**src/rtl/clb_pkg.sv**
```systemverilog
// Shared definitions for the parametrised CLB tile.
//   clb_state_t : configuration FSM state (UNCONFIG, LOAD, RUN)
//   CTRL_*      : bit positions of the per-LE control field that sits above
//                 the LUT bits in each configuration frame
//   CTRL_W      : width of that control field
package clb_pkg;

  typedef enum logic [1:0] {
    UNCONFIG = 2'd0,
    LOAD     = 2'd1,
    RUN      = 2'd2
  } clb_state_t;

  localparam int CTRL_W       = 4;
  localparam int CTRL_OUT_REG = 0;  // 0: output is the LUT, 1: output is the flop
  localparam int CTRL_INIT    = 1;  // value loaded into the flop at config end / on SR
  localparam int CTRL_SR_EN   = 2;  // honour the global SR input
  localparam int CTRL_CE_EN   = 3;  // honour the global CE input

endpackage

```
**src/rtl/clb_le.sv**
```systemverilog
// One logic element: a LUT_K-input LUT, a D flop with set/reset-to-init and
// clock-enable, and an output select between the LUT and the flop.
//   clk, rst    : tile clock, asynchronous active-high reset (flop -> 0)
//   frame       : this LE's configuration bits (LUT in the low bits, ctrl above)
//   sel         : LUT inputs
//   ce, sr      : global clock enable / sync set-reset, gated by ctrl enables
//   run         : tile stays in RUN across this edge; otherwise the flop clears
//   load_done   : this edge completes a configuration load
//   load_init   : init bit of the frame as it will be after this edge
//   out         : ungated LE output (the top forces it to 0 outside RUN)
module clb_le
  import clb_pkg::*;
#(
  parameter int LUT_K = 4
) (
  input  logic                          clk,
  input  logic                          rst,
  input  logic [2**LUT_K+CTRL_W-1:0]    frame,
  input  logic [LUT_K-1:0]              sel,
  input  logic                          ce,
  input  logic                          sr,
  input  logic                          run,
  input  logic                          load_done,
  input  logic                          load_init,
  output logic                          out
);

  localparam int LUT_D = 2**LUT_K;

  logic [LUT_D-1:0]  lut;
  logic [CTRL_W-1:0] ctrl;
  logic              f;
  logic              q;

  assign lut  = frame[LUT_D-1:0];
  assign ctrl = frame[LUT_D +: CTRL_W];
  assign f    = lut[sel];

  // Priority: config completion, then SR, then CE hold, then LUT capture.
  // Outside RUN the flop is held at 0 so a reconfiguration never exposes
  // stale state.
  always_ff @(posedge clk or posedge rst) begin
    if (rst) begin
      q <= 1'b0;
    end else if (load_done) begin
      q <= load_init;
    end else if (run) begin
      if (ctrl[CTRL_SR_EN] && sr) begin
        q <= ctrl[CTRL_INIT];
      end else if (ctrl[CTRL_CE_EN] && !ce) begin
        q <= q;
      end else begin
        q <= f;
      end
    end else begin
      q <= 1'b0;
    end
  end

  assign out = ctrl[CTRL_OUT_REG] ? q : f;

endmodule

```
**src/rtl/clb_param.sv**
```systemverilog
// Parametrised CLB tile: NUM_LE logic elements configured from a serial chain.
//   K        : clock, rising edge
//   RST      : asynchronous active-high reset
//   CFG_EN   : configuration shift enable (held high for a whole load)
//   CFG_DIN  : configuration serial data
//   CFG_DOUT : last bit of the chain, for cascading into the next tile
//   CFG_DONE : high while the tile is configured and running
//   CFG_ERR  : one-cycle pulse when a load is abandoned early
//   IN       : LUT inputs, LE i uses IN[i*LUT_K +: LUT_K]
//   CE, SR   : global clock enable / sync set-reset-to-init
//   O        : LE outputs, forced to 0 unless running
module clb_param
  import clb_pkg::*;
#(
  parameter int LUT_K  = 4,
  parameter int NUM_LE = 2
) (
  input  logic                      K,
  input  logic                      RST,
  input  logic                      CFG_EN,
  input  logic                      CFG_DIN,
  output logic                      CFG_DOUT,
  output logic                      CFG_DONE,
  output logic                      CFG_ERR,
  input  logic [NUM_LE*LUT_K-1:0]   IN,
  input  logic                      CE,
  input  logic                      SR,
  output logic [NUM_LE-1:0]         O
);

  localparam int LUT_D   = 2**LUT_K;
  localparam int FRAME_W = LUT_D + CTRL_W;
  localparam int TOTAL_W = NUM_LE * FRAME_W;
  localparam int CNT_W   = $clog2(TOTAL_W + 1);

  clb_state_t         state;
  logic [TOTAL_W-1:0] cfg_sr;
  logic [TOTAL_W-1:0] cfg_next;
  logic [CNT_W-1:0]   count;
  logic               load_done;
  logic               run;
  logic [NUM_LE-1:0]  le_out;

  assign cfg_next  = {cfg_sr[TOTAL_W-2:0], CFG_DIN};

  // The edge that shifts the final bit of a frame.
  assign load_done = (state == LOAD) && CFG_EN && (count == CNT_W'(TOTAL_W - 1));

  // Running across this edge; raising CFG_EN in RUN starts a reload.
  assign run       = (state == RUN) && !CFG_EN;

  always_ff @(posedge K or posedge RST) begin
    if (RST) begin
      state   <= UNCONFIG;
      cfg_sr  <= '0;
      count   <= '0;
      CFG_ERR <= 1'b0;
    end else begin
      CFG_ERR <= 1'b0;
      // The chain shifts in every state so cascaded tiles keep passing data.
      if (CFG_EN) begin
        cfg_sr <= cfg_next;
      end
      case (state)
        UNCONFIG: begin
          if (CFG_EN) begin
            state <= LOAD;
            count <= CNT_W'(1);
          end
        end
        LOAD: begin
          if (!CFG_EN) begin
            state   <= UNCONFIG;
            count   <= '0;
            CFG_ERR <= 1'b1;
          end else if (load_done) begin
            state <= RUN;
            count <= '0;
          end else begin
            count <= count + CNT_W'(1);
          end
        end
        RUN: begin
          if (CFG_EN) begin
            state <= LOAD;
            count <= CNT_W'(1);
          end
        end
        default: begin
          state <= UNCONFIG;
          count <= '0;
        end
      endcase
    end
  end

  assign CFG_DOUT = cfg_sr[TOTAL_W-1];
  assign CFG_DONE = (state == RUN);

  for (genvar i = 0; i < NUM_LE; i++) begin : g_le
    // The init bit is tapped from the post-shift frame so the flop picks up
    // the value that includes the bit arriving on the completing edge.
    clb_le #(
      .LUT_K(LUT_K)
    ) u_le (
      .clk       (K),
      .rst       (RST),
      .frame     (cfg_sr[i*FRAME_W +: FRAME_W]),
      .sel       (IN[i*LUT_K +: LUT_K]),
      .ce        (CE),
      .sr        (SR),
      .run       (run),
      .load_done (load_done),
      .load_init (cfg_next[i*FRAME_W + LUT_D + CTRL_INIT]),
      .out       (le_out[i])
    );
  end

  assign O = (state == RUN) ? le_out : '0;

endmodule

```
**config.mk**
```make
export PLATFORM = ihp-sg13g2
export DESIGN_NAME = clb_param
export DESIGN_NICKNAME = d
export VERILOG_FILES = /design/src/rtl/clb_pkg.sv /design/src/rtl/clb_le.sv /design/src/rtl/clb_param.sv
export SDC_FILE = /design/constraint.sdc
export NUM_CORES = 1
export LEC_CHECK = 0
export ABC_AREA = 1
export BUFFER_PORTS_ARGS = -buffer_cell sg13g2_buf_4
export CAP_MARGIN = 20
export CORE_UTILIZATION = 30
export CTS_CLUSTER_DIAMETER = 50
export CTS_CLUSTER_SIZE = 5
export DETAILED_ROUTE_END_ITERATION = 10
export GPL_ROUTABILITY_DRIVEN = 0
export PLACE_DENSITY_LB_ADDON = 0.15
export SYNTH_ARGS = -nofsm -noshare
export SYNTH_HDL_FRONTEND = slang
export SYNTH_SLANG_ARGS = --single-unit
export TNS_END_PERCENT = 30
```
**constraint.sdc**
```tcl
create_clock -name K -period 1.86 [get_ports K]
set_input_delay 0.372 -clock K [delete_from_list [all_inputs] [get_ports K]]
set_output_delay 0.372 -clock K [all_outputs]
set_load 0.01 [all_outputs]
```
==> reports/metrics.cfg, run 1 <==
[status]
outcome=finished clean

[global_route]
gr-usage-all-layers_pct=4.17
grt_pass1_wl_um=11500
antenna_found_initial=0
grt_pass1_vias=1976
grt_max_degree=9
gr-total-overflow=0

[routing]
routed_wl_um=7080
vias_per_cell=5.67
drt_iter0_markers=82
drcViolationCount=0
vias=1864
ant_nets=0
wl_per_cell_um=21.5
dr.pass1.iters=4

[floorplan]
dieHeight_um=158
die-width_um=158
start_util_pct=30.7
core-area_um2=14900
io_pins=19
rows=32
tap_cells=0
dieArea_um2=25000

[layout]
nFillCells=987
layout_commonest_cell=nand2_1
final_layout_size_suffix_gt1_share_pct=13.1
final_cell_mix=nand2_1 (66), dfrbpq_1 (51), inv_1 (47)
final_core_util_pct=33.6
seq_area_um2=2500
area_growth_pct=9.63
n_antenna_cell=0
nNetsFinal=340
multi_input_area_um2=1670

[clock_tree]
clockBufferDepth=2
clock_latency_ns=0.24
postCtsSetupBuffers=0
htreeDepth=3
clock-root-buffer=buf_4
post_cts_resized=0
cts_hold_repair.buffers=0
cts_tree=done
cts_buffers=9
clk_pin_slew_ns=0.05
cts_sinks=51

[sta]
skew_ns=0.00730
fmax_ghz=0.654
max_slew_margin_pct=91.3
worst_slew_pin_slew_ns=0.218
period_needed_ns=1.53
slew_violations=0
rsz0062_at_grt=no
drv_fanout=0
fin_setup_tns_ns=0
hold_slack_ns=0.290
setup_viol=0
setup_slack_ns=0.330
min_period_over_period_pct=82.2
final_hold_viol_count=0

[synth]
syn_avg_cell_area_um2=15.8
ys_types=23
ys_ff_latch=51
ys_seq_area_share_pct=54.8
yosysWarnings=1
synthCells=288
syn_nets=302
syn-cell-area_um2=4560

[power_and_ir_drop]
vdd_drop_max_mv=4.16
cellPowerDensity_nw_per_um2=521
leakage_nw=633

[worst_setup_path]
rr_startpoint=state[0]$_DFFE_PP0P_
r2r-end=g_le[1].u_le.q$_DFFE_PP0P_
path_max_fanout=8
start_kind=primary input
worstSetupPathType=in2out
rr_worst_depth=5
endpoint_kind=output pin
cp.arrival_ns=1.16
critPathRequiredTime_ns=1.49
r2r_setup_slack_ns=0.94

[hold_path]
worstHoldStart=cfg_sr[34]$_DFFE_PP0P_
min_path_cells=2
hold_path.class=reg2reg
holdPathEnd=cfg_sr[35]$_DFFE_PP0P_

[placement]
dp_hpwl_um=5370
io_buffers=18
pre_cts_slack_ns=0.307

[run]
drv_cap=0

-- worst max-delay path, cell delays in order --
cell and delay (ns):
buf_4 0.07, buf_1 0.15, nand2_1 0.08, nand3_1 0.05, nand3_1 0.08, nand3_1 0.05, nand2_1 0.09, a21oi_1 0.10
buf_4 0.11
-- power by group --
| part | internal [mW] | switching, mW | total [mW] |
|---|---|---|---|
| sequential | 1.76 | 0.0891 | 1.85 |
| clock | 0.187 | 0.250 | 0.437 |
| combinational | 0.147 | 0.165 | 0.312 |
| total | 2.10 | 0.503 | 2.60 |
-- metal layers --
layer   part of all wire [%]  GRT usage [%]  routed length [µm]
Metal2                    54           10.2                3840
Metal3                    45           6.86                3190
Metal4                  0.59              0                  42
Metal5                     0              0                   0
-- cell type report --
cell class | count | area share, %
multi-input combinational | 181 | 33.5
timing repair buffer | 37 | 8.10
clock buffer | 9 | 2.61
sequential | 51 | 50.0
inverter | 46 | 5.23
clock inverter | 5 | 0.545
-- worst max-delay path by stage --
stage               startpoint                end  slack (ns)
finish                   IN[2]               O[0]        0.33
global route             IN[2]               O[0]        0.21
CTS                      IN[2]               O[0]        0.30
detailed placement       IN[2]               O[0]        0.31
global placement         IN[2]               O[0]        0.29
floorplan                  RST  CFG_ERR$_DFF_PP0_        0.39
-- logic make-up (layout without fill, tap and decap cells) --
group / after synthesis / after routing / share of synthesized area (%)
AOI/OAI and AO/OA: 40 / 40 / 8.00
xor gates and xnor gates: 1 / 1 / 0.318
buffers and inverters: 56 / 97 / 8.44
DFF: 51 / 51 / 54.8
muxes: 14 / 14 / 5.57
and+or+nand+nor: 126 / 126 / 22.9
-- cell usage after synthesis --
master | count | area [µm²]
o21ai_1 | 27 | 245
inv_1 | 42 | 229
nor3_1 | 5 | 45.4
nor2_1 | 10 | 72.6
inv_4 | 1 | 10.9
nand3_1 | 31 | 281
nand2_2 | 2 | 21.8
buf_8 | 3 | 70.8
nand2b_1 | 1 | 9.07
nor2b_1 | 3 | 27.2
nor2b_2 | 1 | 12.7
xor2_1 | 1 | 14.5
dfrbpq_1 | 51 | 2500
nor3_2 | 3 | 49.0
buf_1 | 6 | 43.5
a22oi_1 | 1 | 10.8
inv_2 | 3 | 21.8
mux2_1 | 14 | 254
nand4_1 | 1 | 10.9
nand2_1 | 66 | 479
nor2_2 | 3 | 32.7
buf_2 | 1 | 9.07
a21oi_1 | 12 | 109
-- per-stage QoR --
stage / power [mW] / std cells / cell area (µm²)
6_report: 2.60 / 329 / 5000
5_1_grt: 2.73 / 329 / 5000
4_1_cts: 2.64 / 329 / 5000
3_5_place_dp: 2.19 / 315 / 4840
3_3_place_gp: 2.19 / 315 / 4840
2_1_floorplan: 2.09 / 288 / 4560
-- state kept, by name, indices dropped and copies added, names as in the netlist --
| name | cells |
|---|---|
| cfg_sr | 40 |
| count | 6 |
| g_le.u_le.q | 2 |
| state | 2 |
| CFG_ERR | 1 |
Power figures use the tool's default switching activity.
==> inputs of run 2 (changes only) <==
Clock period 1.86 ns to 1.56 ns, I/O delays scaled along.
==> run 2 against run 1 <==
Critical endpoint unchanged; register-to-register slack got worse by 0.28 ns; sequential share of layout area is 0.14 points lower; combinational power grew 20%; setup slack got worse by 0.16 ns; first-iteration DRC count fell by 20%; non-clock buffer count rose by 2; design area is 0.29% higher.
==> reports/metrics.cfg, run 2 (synthesized netlist as in run 1, its figures left out) <==
[worst_setup_path]
crit_cells=9  ; unchanged
crit_buf_inv=3  ; unchanged
start_kind=primary input
path_max_fanout=5  ; -3
endpoint_kind=output pin
slowest_delay_ns=0.12  ; -0.03 ns
cp.arrival_ns=1.08  ; -0.08 ns
crit_path_frequent_cell=nand3_1
rr_startpoint=count[0]$_DFFE_PP0P_
critPathLaunch=IN[2]
worstSetupPathType=in2out
critPathRequiredTime_ns=1.25  ; -0.24 ns
cp_slowest_cell=buf_1
rr_worst_depth=7  ; +2
crit_chain=buf_4 > buf_1 > nand2_1 > nand3_1 > nand3_1 > nand3_1 > nand2_1 > a21oi_1 > buf_4
cp_top_family=simple AND/OR/NAND/NOR gates
crit_end=O[0]
r2r_setup_slack_ns=0.66  ; -0.28 ns
r2r-end=count[5]$_DFFE_PP0P_

[layout]
n_antenna_cell=0  ; unchanged
layout_commonest_cell=nand2_1
nNetsFinal=342  ; +0.59%
largest-register=cfg_sr
final_layout_size_suffix_gt1_share_pct=13.0  ; -0.079 points
largestRegisters=cfg_sr (40), count (6)
nFillCells=985  ; -0.20%
largest_reg_flops=40  ; unchanged
final_cell_mix=nand2_1 (66), dfrbpq_1 (51), inv_1 (47)
area_growth_pct=9.95

[routing]
wl_per_cell_um=21.7  ; +0.77%
vias_per_cell=5.52  ; -2.6%
drcViolationCount=0  ; unchanged
wl_metal3_um=3370  ; +5.5%
drt_iter0_markers=66  ; -20%
vias=1826  ; -2.0%
dr.pass1.iters=4  ; unchanged
metal2_length_um=3780  ; -1.6%
routed_wl_um=7180  ; +1.4%
ant_nets=0  ; unchanged
wl_metal4_um=17  ; -60%

[clock_tree]
cts_tree=done
clock_latency_ns=0.23  ; about the same
cts_buffers=9  ; unchanged
cts_sinks=51  ; unchanged
post_cts_resized=0  ; unchanged
clk_pin_slew_ns=0.05  ; about the same
clockBufferDepth=2  ; unchanged
htreeDepth=3  ; unchanged
clock-root-buffer=buf_4
cts_hold_repair.buffers=0  ; unchanged
postCtsSetupBuffers=0  ; unchanged

[global_route]
grt_pass1_vias=1953  ; -1.2%
grt_max_degree=9  ; unchanged
gr-usage-all-layers_pct=4.28  ; +0.12 points
grt_pass1_wl_um=11900  ; +3.6%
antenna_found_initial=0  ; unchanged
gr-total-overflow=0  ; unchanged

[sta]
min_period_over_period_pct=89.4
skew_ns=0.00511  ; -0.00219 ns
final_hold_viol_count=0  ; unchanged
drv_fanout=0  ; unchanged
fin_setup_tns_ns=0  ; unchanged
slew_violations=0  ; unchanged
setup_slack_ns=0.166  ; -0.165 ns
max_slew_margin_pct=90.6  ; -0.72 points
worst_slew_pin_slew_ns=0.236  ; +0.0180 ns
fmax_ghz=0.717
setup_viol=0  ; unchanged
period_needed_ns=1.39
rsz0062_at_grt=no

[floorplan]
dieHeight_um=158  ; unchanged
start_util_pct=30.7  ; unchanged
core-area_um2=14900  ; unchanged
dieArea_um2=25000  ; unchanged
tap_cells=0  ; unchanged
die-width_um=158  ; unchanged
io_pins=19  ; unchanged
rows=32  ; unchanged

[placement]
dp_hpwl_um=5520  ; +2.7%
pre_cts_slack_ns=0.141  ; -0.166 ns
io_buffers=18  ; unchanged

[power_and_ir_drop]
vdd_drop_max_mv=4.68  ; +12%
cellPowerDensity_nw_per_um2=621  ; +19%
power_mw=3.11  ; +20%
leakage_nw=634  ; +0.16%

[run]
drv_cap=0  ; unchanged

[status]
outcome=finished clean

[hold_path]
hold_path.class=in2reg

## run 2: cell types whose count changed in the layout (fill, tap and decap cells not counted)
cell   delta
buf_1     +2
## run 2: worst min path at each step
stage / start / depth (start not counted) / slack (ns) / endpoint
6_report: CFG_EN / 2 / 0.25 / CFG_ERR$_DFF_PP0_
5_1_grt: CFG_EN / 2 / 0.23 / CFG_ERR$_DFF_PP0_
4_1_cts: CFG_EN / 2 / 0.24 / CFG_ERR$_DFF_PP0_
3_5_place_dp: cfg_sr[26]$_DFFE_PP0P_ / 2 / 0.27 / cfg_sr[27]$_DFFE_PP0P_
3_3_place_gp: cfg_sr[34]$_DFFE_PP0P_ / 2 / 0.27 / cfg_sr[35]$_DFFE_PP0P_
2_1_floorplan: cfg_sr[19]$_DFFE_PP0P_ / 2 / 0.27 / cfg_sr[20]$_DFFE_PP0P_
## run 2: worst register-to-register path, stage by stage (launching register included)
cell and delay [ns]:
dfrbpq_1 0.20, nand2_2 0.08, nor2_2 0.07, inv_1 0.06, nor3_1 0.09, nand2_1 0.11, xor2_1 0.12, nor2_1 0.06
## run 2: area by class of cell
type / count / area [µm²] / area share, %
clock buffer: 9 / 131 / 2.61
clock inverter: 5 / 27.2 / 0.543
inverter: 46 / 261 / 5.21
multi-input combinational: 181 / 1670 / 33.4
sequential: 51 / 2500 / 49.9
timing repair buffer: 39 / 419 / 8.36
## run 2: power by group
group          total (mW)  internal, mW  switching [mW]
Sequential           2.21          2.10           0.110
Combinational       0.373         0.176           0.197
Clock               0.525         0.223           0.302
## run 2: per-layer routing
layer	track usage (%)	vias to the layer above	part of all wire [%]
Metal1	-	1047	-
Metal4	0	4	0.24
Metal5	0	-	0.13
Metal2	9.80	763	53
Metal3	7.55	12	47
## run 2: per-stage QoR
stage,utilization (%),std cells,hold WS [ns],instance area (µm²)
6_report,33.7,331,0.253,5010
5_1_grt,33.7,331,0.226,5010
4_1_cts,33.7,331,0.243,5010
3_5_place_dp,32.7,317,0.275,4850
3_3_place_gp,32.7,317,0.274,4850
2_1_floorplan,-,288,0.268,4560
==> inputs of run 3 (changes only) <==
==> constraint.sdc (replaced) <==
create_clock -name K -period 1.56 [get_ports K]
set_input_delay 0.468 -clock K [delete_from_list [all_inputs] [get_ports K]]
set_output_delay 0.468 -clock K [all_outputs]
set_load 0.01 [all_outputs]
==> run 3 against run 2 <==
The run now ends with setup timing unresolved; clock skew fell by 0.00099 ns; clock power fell by 3%; flip-flop and latch count did not move; global-route usage rose by 0.12 points; combinational power rose by 10%.
==> reports/metrics.cfg, run 3 (synthesized netlist as in run 1, its figures left out) <==
[worst_setup_path]
cp.arrival_ns=1.19  ; +0.11 ns
critPathLaunch=IN[6]
crit_end=O[1]
cp_slowest_cell=nor2b_2
start_kind=primary input
crit_chain=buf_16 > buf_1 > nand2_1 > nand3_1 > nand3_1 > nand3_1 > buf_1 > nand3_1 > nor2b_2 > buf_8
cp_top_family=simple AND/OR/NAND/NOR gates
slowest_delay_ns=0.13  ; about the same
worstSetupPathType=in2out
path_max_fanout=8  ; +3
critPathRequiredTime_ns=1.09  ; -0.16 ns
r2r_setup_slack_ns=0.13  ; -0.53 ns
crit_path_frequent_cell=nand3_1
crit_buf_inv=4  ; +1
crit_cells=10  ; +1
endpoint_kind=output pin
rr_worst_depth=18  ; +11
r2r-end=g_le[1].u_le.q$_DFFE_PP0P_
rr_startpoint=cfg_sr[30]$_DFFE_PP0P_

[clock_tree]
clock-root-buffer=buf_4
cts_tree=done
cts_hold_repair.buffers=0  ; unchanged
cts_sinks=51  ; unchanged
cts_buffers=9  ; unchanged
htreeDepth=3  ; unchanged
clk_pin_slew_ns=0.05  ; about the same
clock_latency_ns=0.23  ; about the same
clockBufferDepth=2  ; unchanged

[sta]
setup_viol=2  ; +2
skew_ns=0.00412  ; -0.000990 ns
max_slew_margin_pct=90.8  ; +0.22 points
worst_slew_pin_slew_ns=0.231  ; -0.00544 ns
setup_slack_ns=-0.0973  ; -0.263 ns
fin_setup_tns_ns=-0.124  ; -0.124 ns
final_hold_viol_count=0  ; unchanged
min_period_over_period_pct=106  ; +17 points
slew_violations=0  ; unchanged
fmax_ghz=0.603  ; -16%
hold_slack_ns=0.288  ; +0.0355 ns
rsz0062_at_grt=yes
period_needed_ns=1.66  ; +0.263 ns
drv_fanout=0  ; unchanged

[floorplan]
io_pins=19  ; unchanged
die-width_um=158  ; unchanged
dieArea_um2=25000  ; unchanged
tap_cells=0  ; unchanged
rows=32  ; unchanged
core-area_um2=14900  ; unchanged
dieHeight_um=158  ; unchanged
start_util_pct=30.7  ; unchanged

[layout]
final_area_um2=5300  ; +5.8%
final_cell_mix=nand2_1 (63), dfrbpq_1 (51), inv_1 (45)
largest-register=cfg_sr
nNetsFinal=360  ; +5.3%
finalNonFillerCells=349  ; +5.4%
area_growth_pct=16.3
final_layout_size_suffix_gt1_share_pct=15.5  ; +2.5 points
largestRegisters=cfg_sr (40), count (6)
layout_commonest_cell=nand2_1
final_core_util_pct=35.7  ; +2.0 points
largest_reg_flops=40  ; unchanged
n_antenna_cell=0  ; unchanged

[routing]
drt_iter0_markers=97  ; +47%
ant_nets=0  ; unchanged
wl_metal4_um=60  ; +250%
dr.pass1.iters=4  ; unchanged
wl_metal3_um=3420  ; +1.4%
wl_per_cell_um=20.5  ; -5.3%
drcViolationCount=0  ; unchanged
routed_wl_um=7170  ; -0.14%
vias=1939  ; +6.2%
vias_per_cell=5.56  ; +0.71%
highest_layer=Metal4
metal2_length_um=3690  ; -2.4%

[power_and_ir_drop]
vdd_drop_max_mv=10.4  ; +120%
cellPowerDensity_nw_per_um2=591  ; -4.9%
power_mw=3.13  ; +0.65%
leakage_nw=618  ; -2.5%

[placement]
dp_hpwl_um=5360  ; -2.9%
placed_cell_area_um2=4930  ; +1.6%
dp_cells=323  ; +1.9%
pre_cts_slack_ns=-0.112  ; -0.253 ns
io_buffers=18  ; unchanged

[hold_path]
hold_path.class=reg2reg

[global_route]
grt_pass1_vias=2164  ; +11%
gr-usage-all-layers_pct=4.40  ; +0.12 points
antenna_found_initial=0  ; unchanged
grt_max_degree=9  ; unchanged
gr-total-overflow=0  ; unchanged
grt_pass1_wl_um=12400  ; +4.1%

[status]
outcome=complete, but fails checks
violations=setup timing

[run]
drv_cap=0  ; unchanged

==> run 3: cell count changes in the layout (fill, tap and decap cells not counted), moves of 2 or more <==
cell / delta
buf_1: +15
nand2_2: +3
buf_8: +4
buf_16: +2
inv_4: +2
buf_4: -2
inv_1: -2
nand2_1: -3
==> run 3: timing repair <==
action	in CTS	in global routing
gates cloned	0	0
resized for setup	14	2
setup buffers	11	2
endpoints found under the setup margin	2	3
pin swaps	9	3
==> run 3: where the power goes <==
group	switching, mW	internal, mW
Clock	0.284	0.222
Sequential	0.107	2.10
Combinational	0.209	0.203
==> run 3: worst min-delay path by stage <==
stage,start,to,slack (ns),cells after the start
after floorplan,cfg_sr[19]$_DFFE_PP0P_,cfg_sr[20]$_DFFE_PP0P_,0.27,2
after global placement,cfg_sr[29]$_DFFE_PP0P_,cfg_sr[30]$_DFFE_PP0P_,0.27,2
after detailed placement,cfg_sr[29]$_DFFE_PP0P_,cfg_sr[30]$_DFFE_PP0P_,0.28,2
after CTS,cfg_sr[29]$_DFFE_PP0P_,cfg_sr[30]$_DFFE_PP0P_,0.29,2
after global routing,cfg_sr[29]$_DFFE_PP0P_,cfg_sr[30]$_DFFE_PP0P_,0.30,2
final,cfg_sr[34]$_DFFE_PP0P_,cfg_sr[35]$_DFFE_PP0P_,0.29,2
==> run 3: worst min-delay path: stages (launching register included) <==
cell and delay, ns:
dfrbpq_1 0.18, nand2_1 0.04, o21ai_1 0.04
==> run 3: final cells by class <==
| cell class | instances | area, µm² |
|---|---|---|
| repair buffers | 57 | 675 |
| flip-flops and latches | 51 | 2500 |
| multi-input cells | 181 | 1700 |
| inverters | 46 | 272 |
| clock inverters | 5 | 27.2 |
| clock buffers | 9 | 131 |
| fillers | 981 | 9560 |
==> run 3: layer usage <==
metal   track usage [%]  vias to the layer above
Metal1                -                     1086
Metal2             10.3                      847
Metal3             7.43                        6
Metal4            0.147                        0
Metal5                0                        -
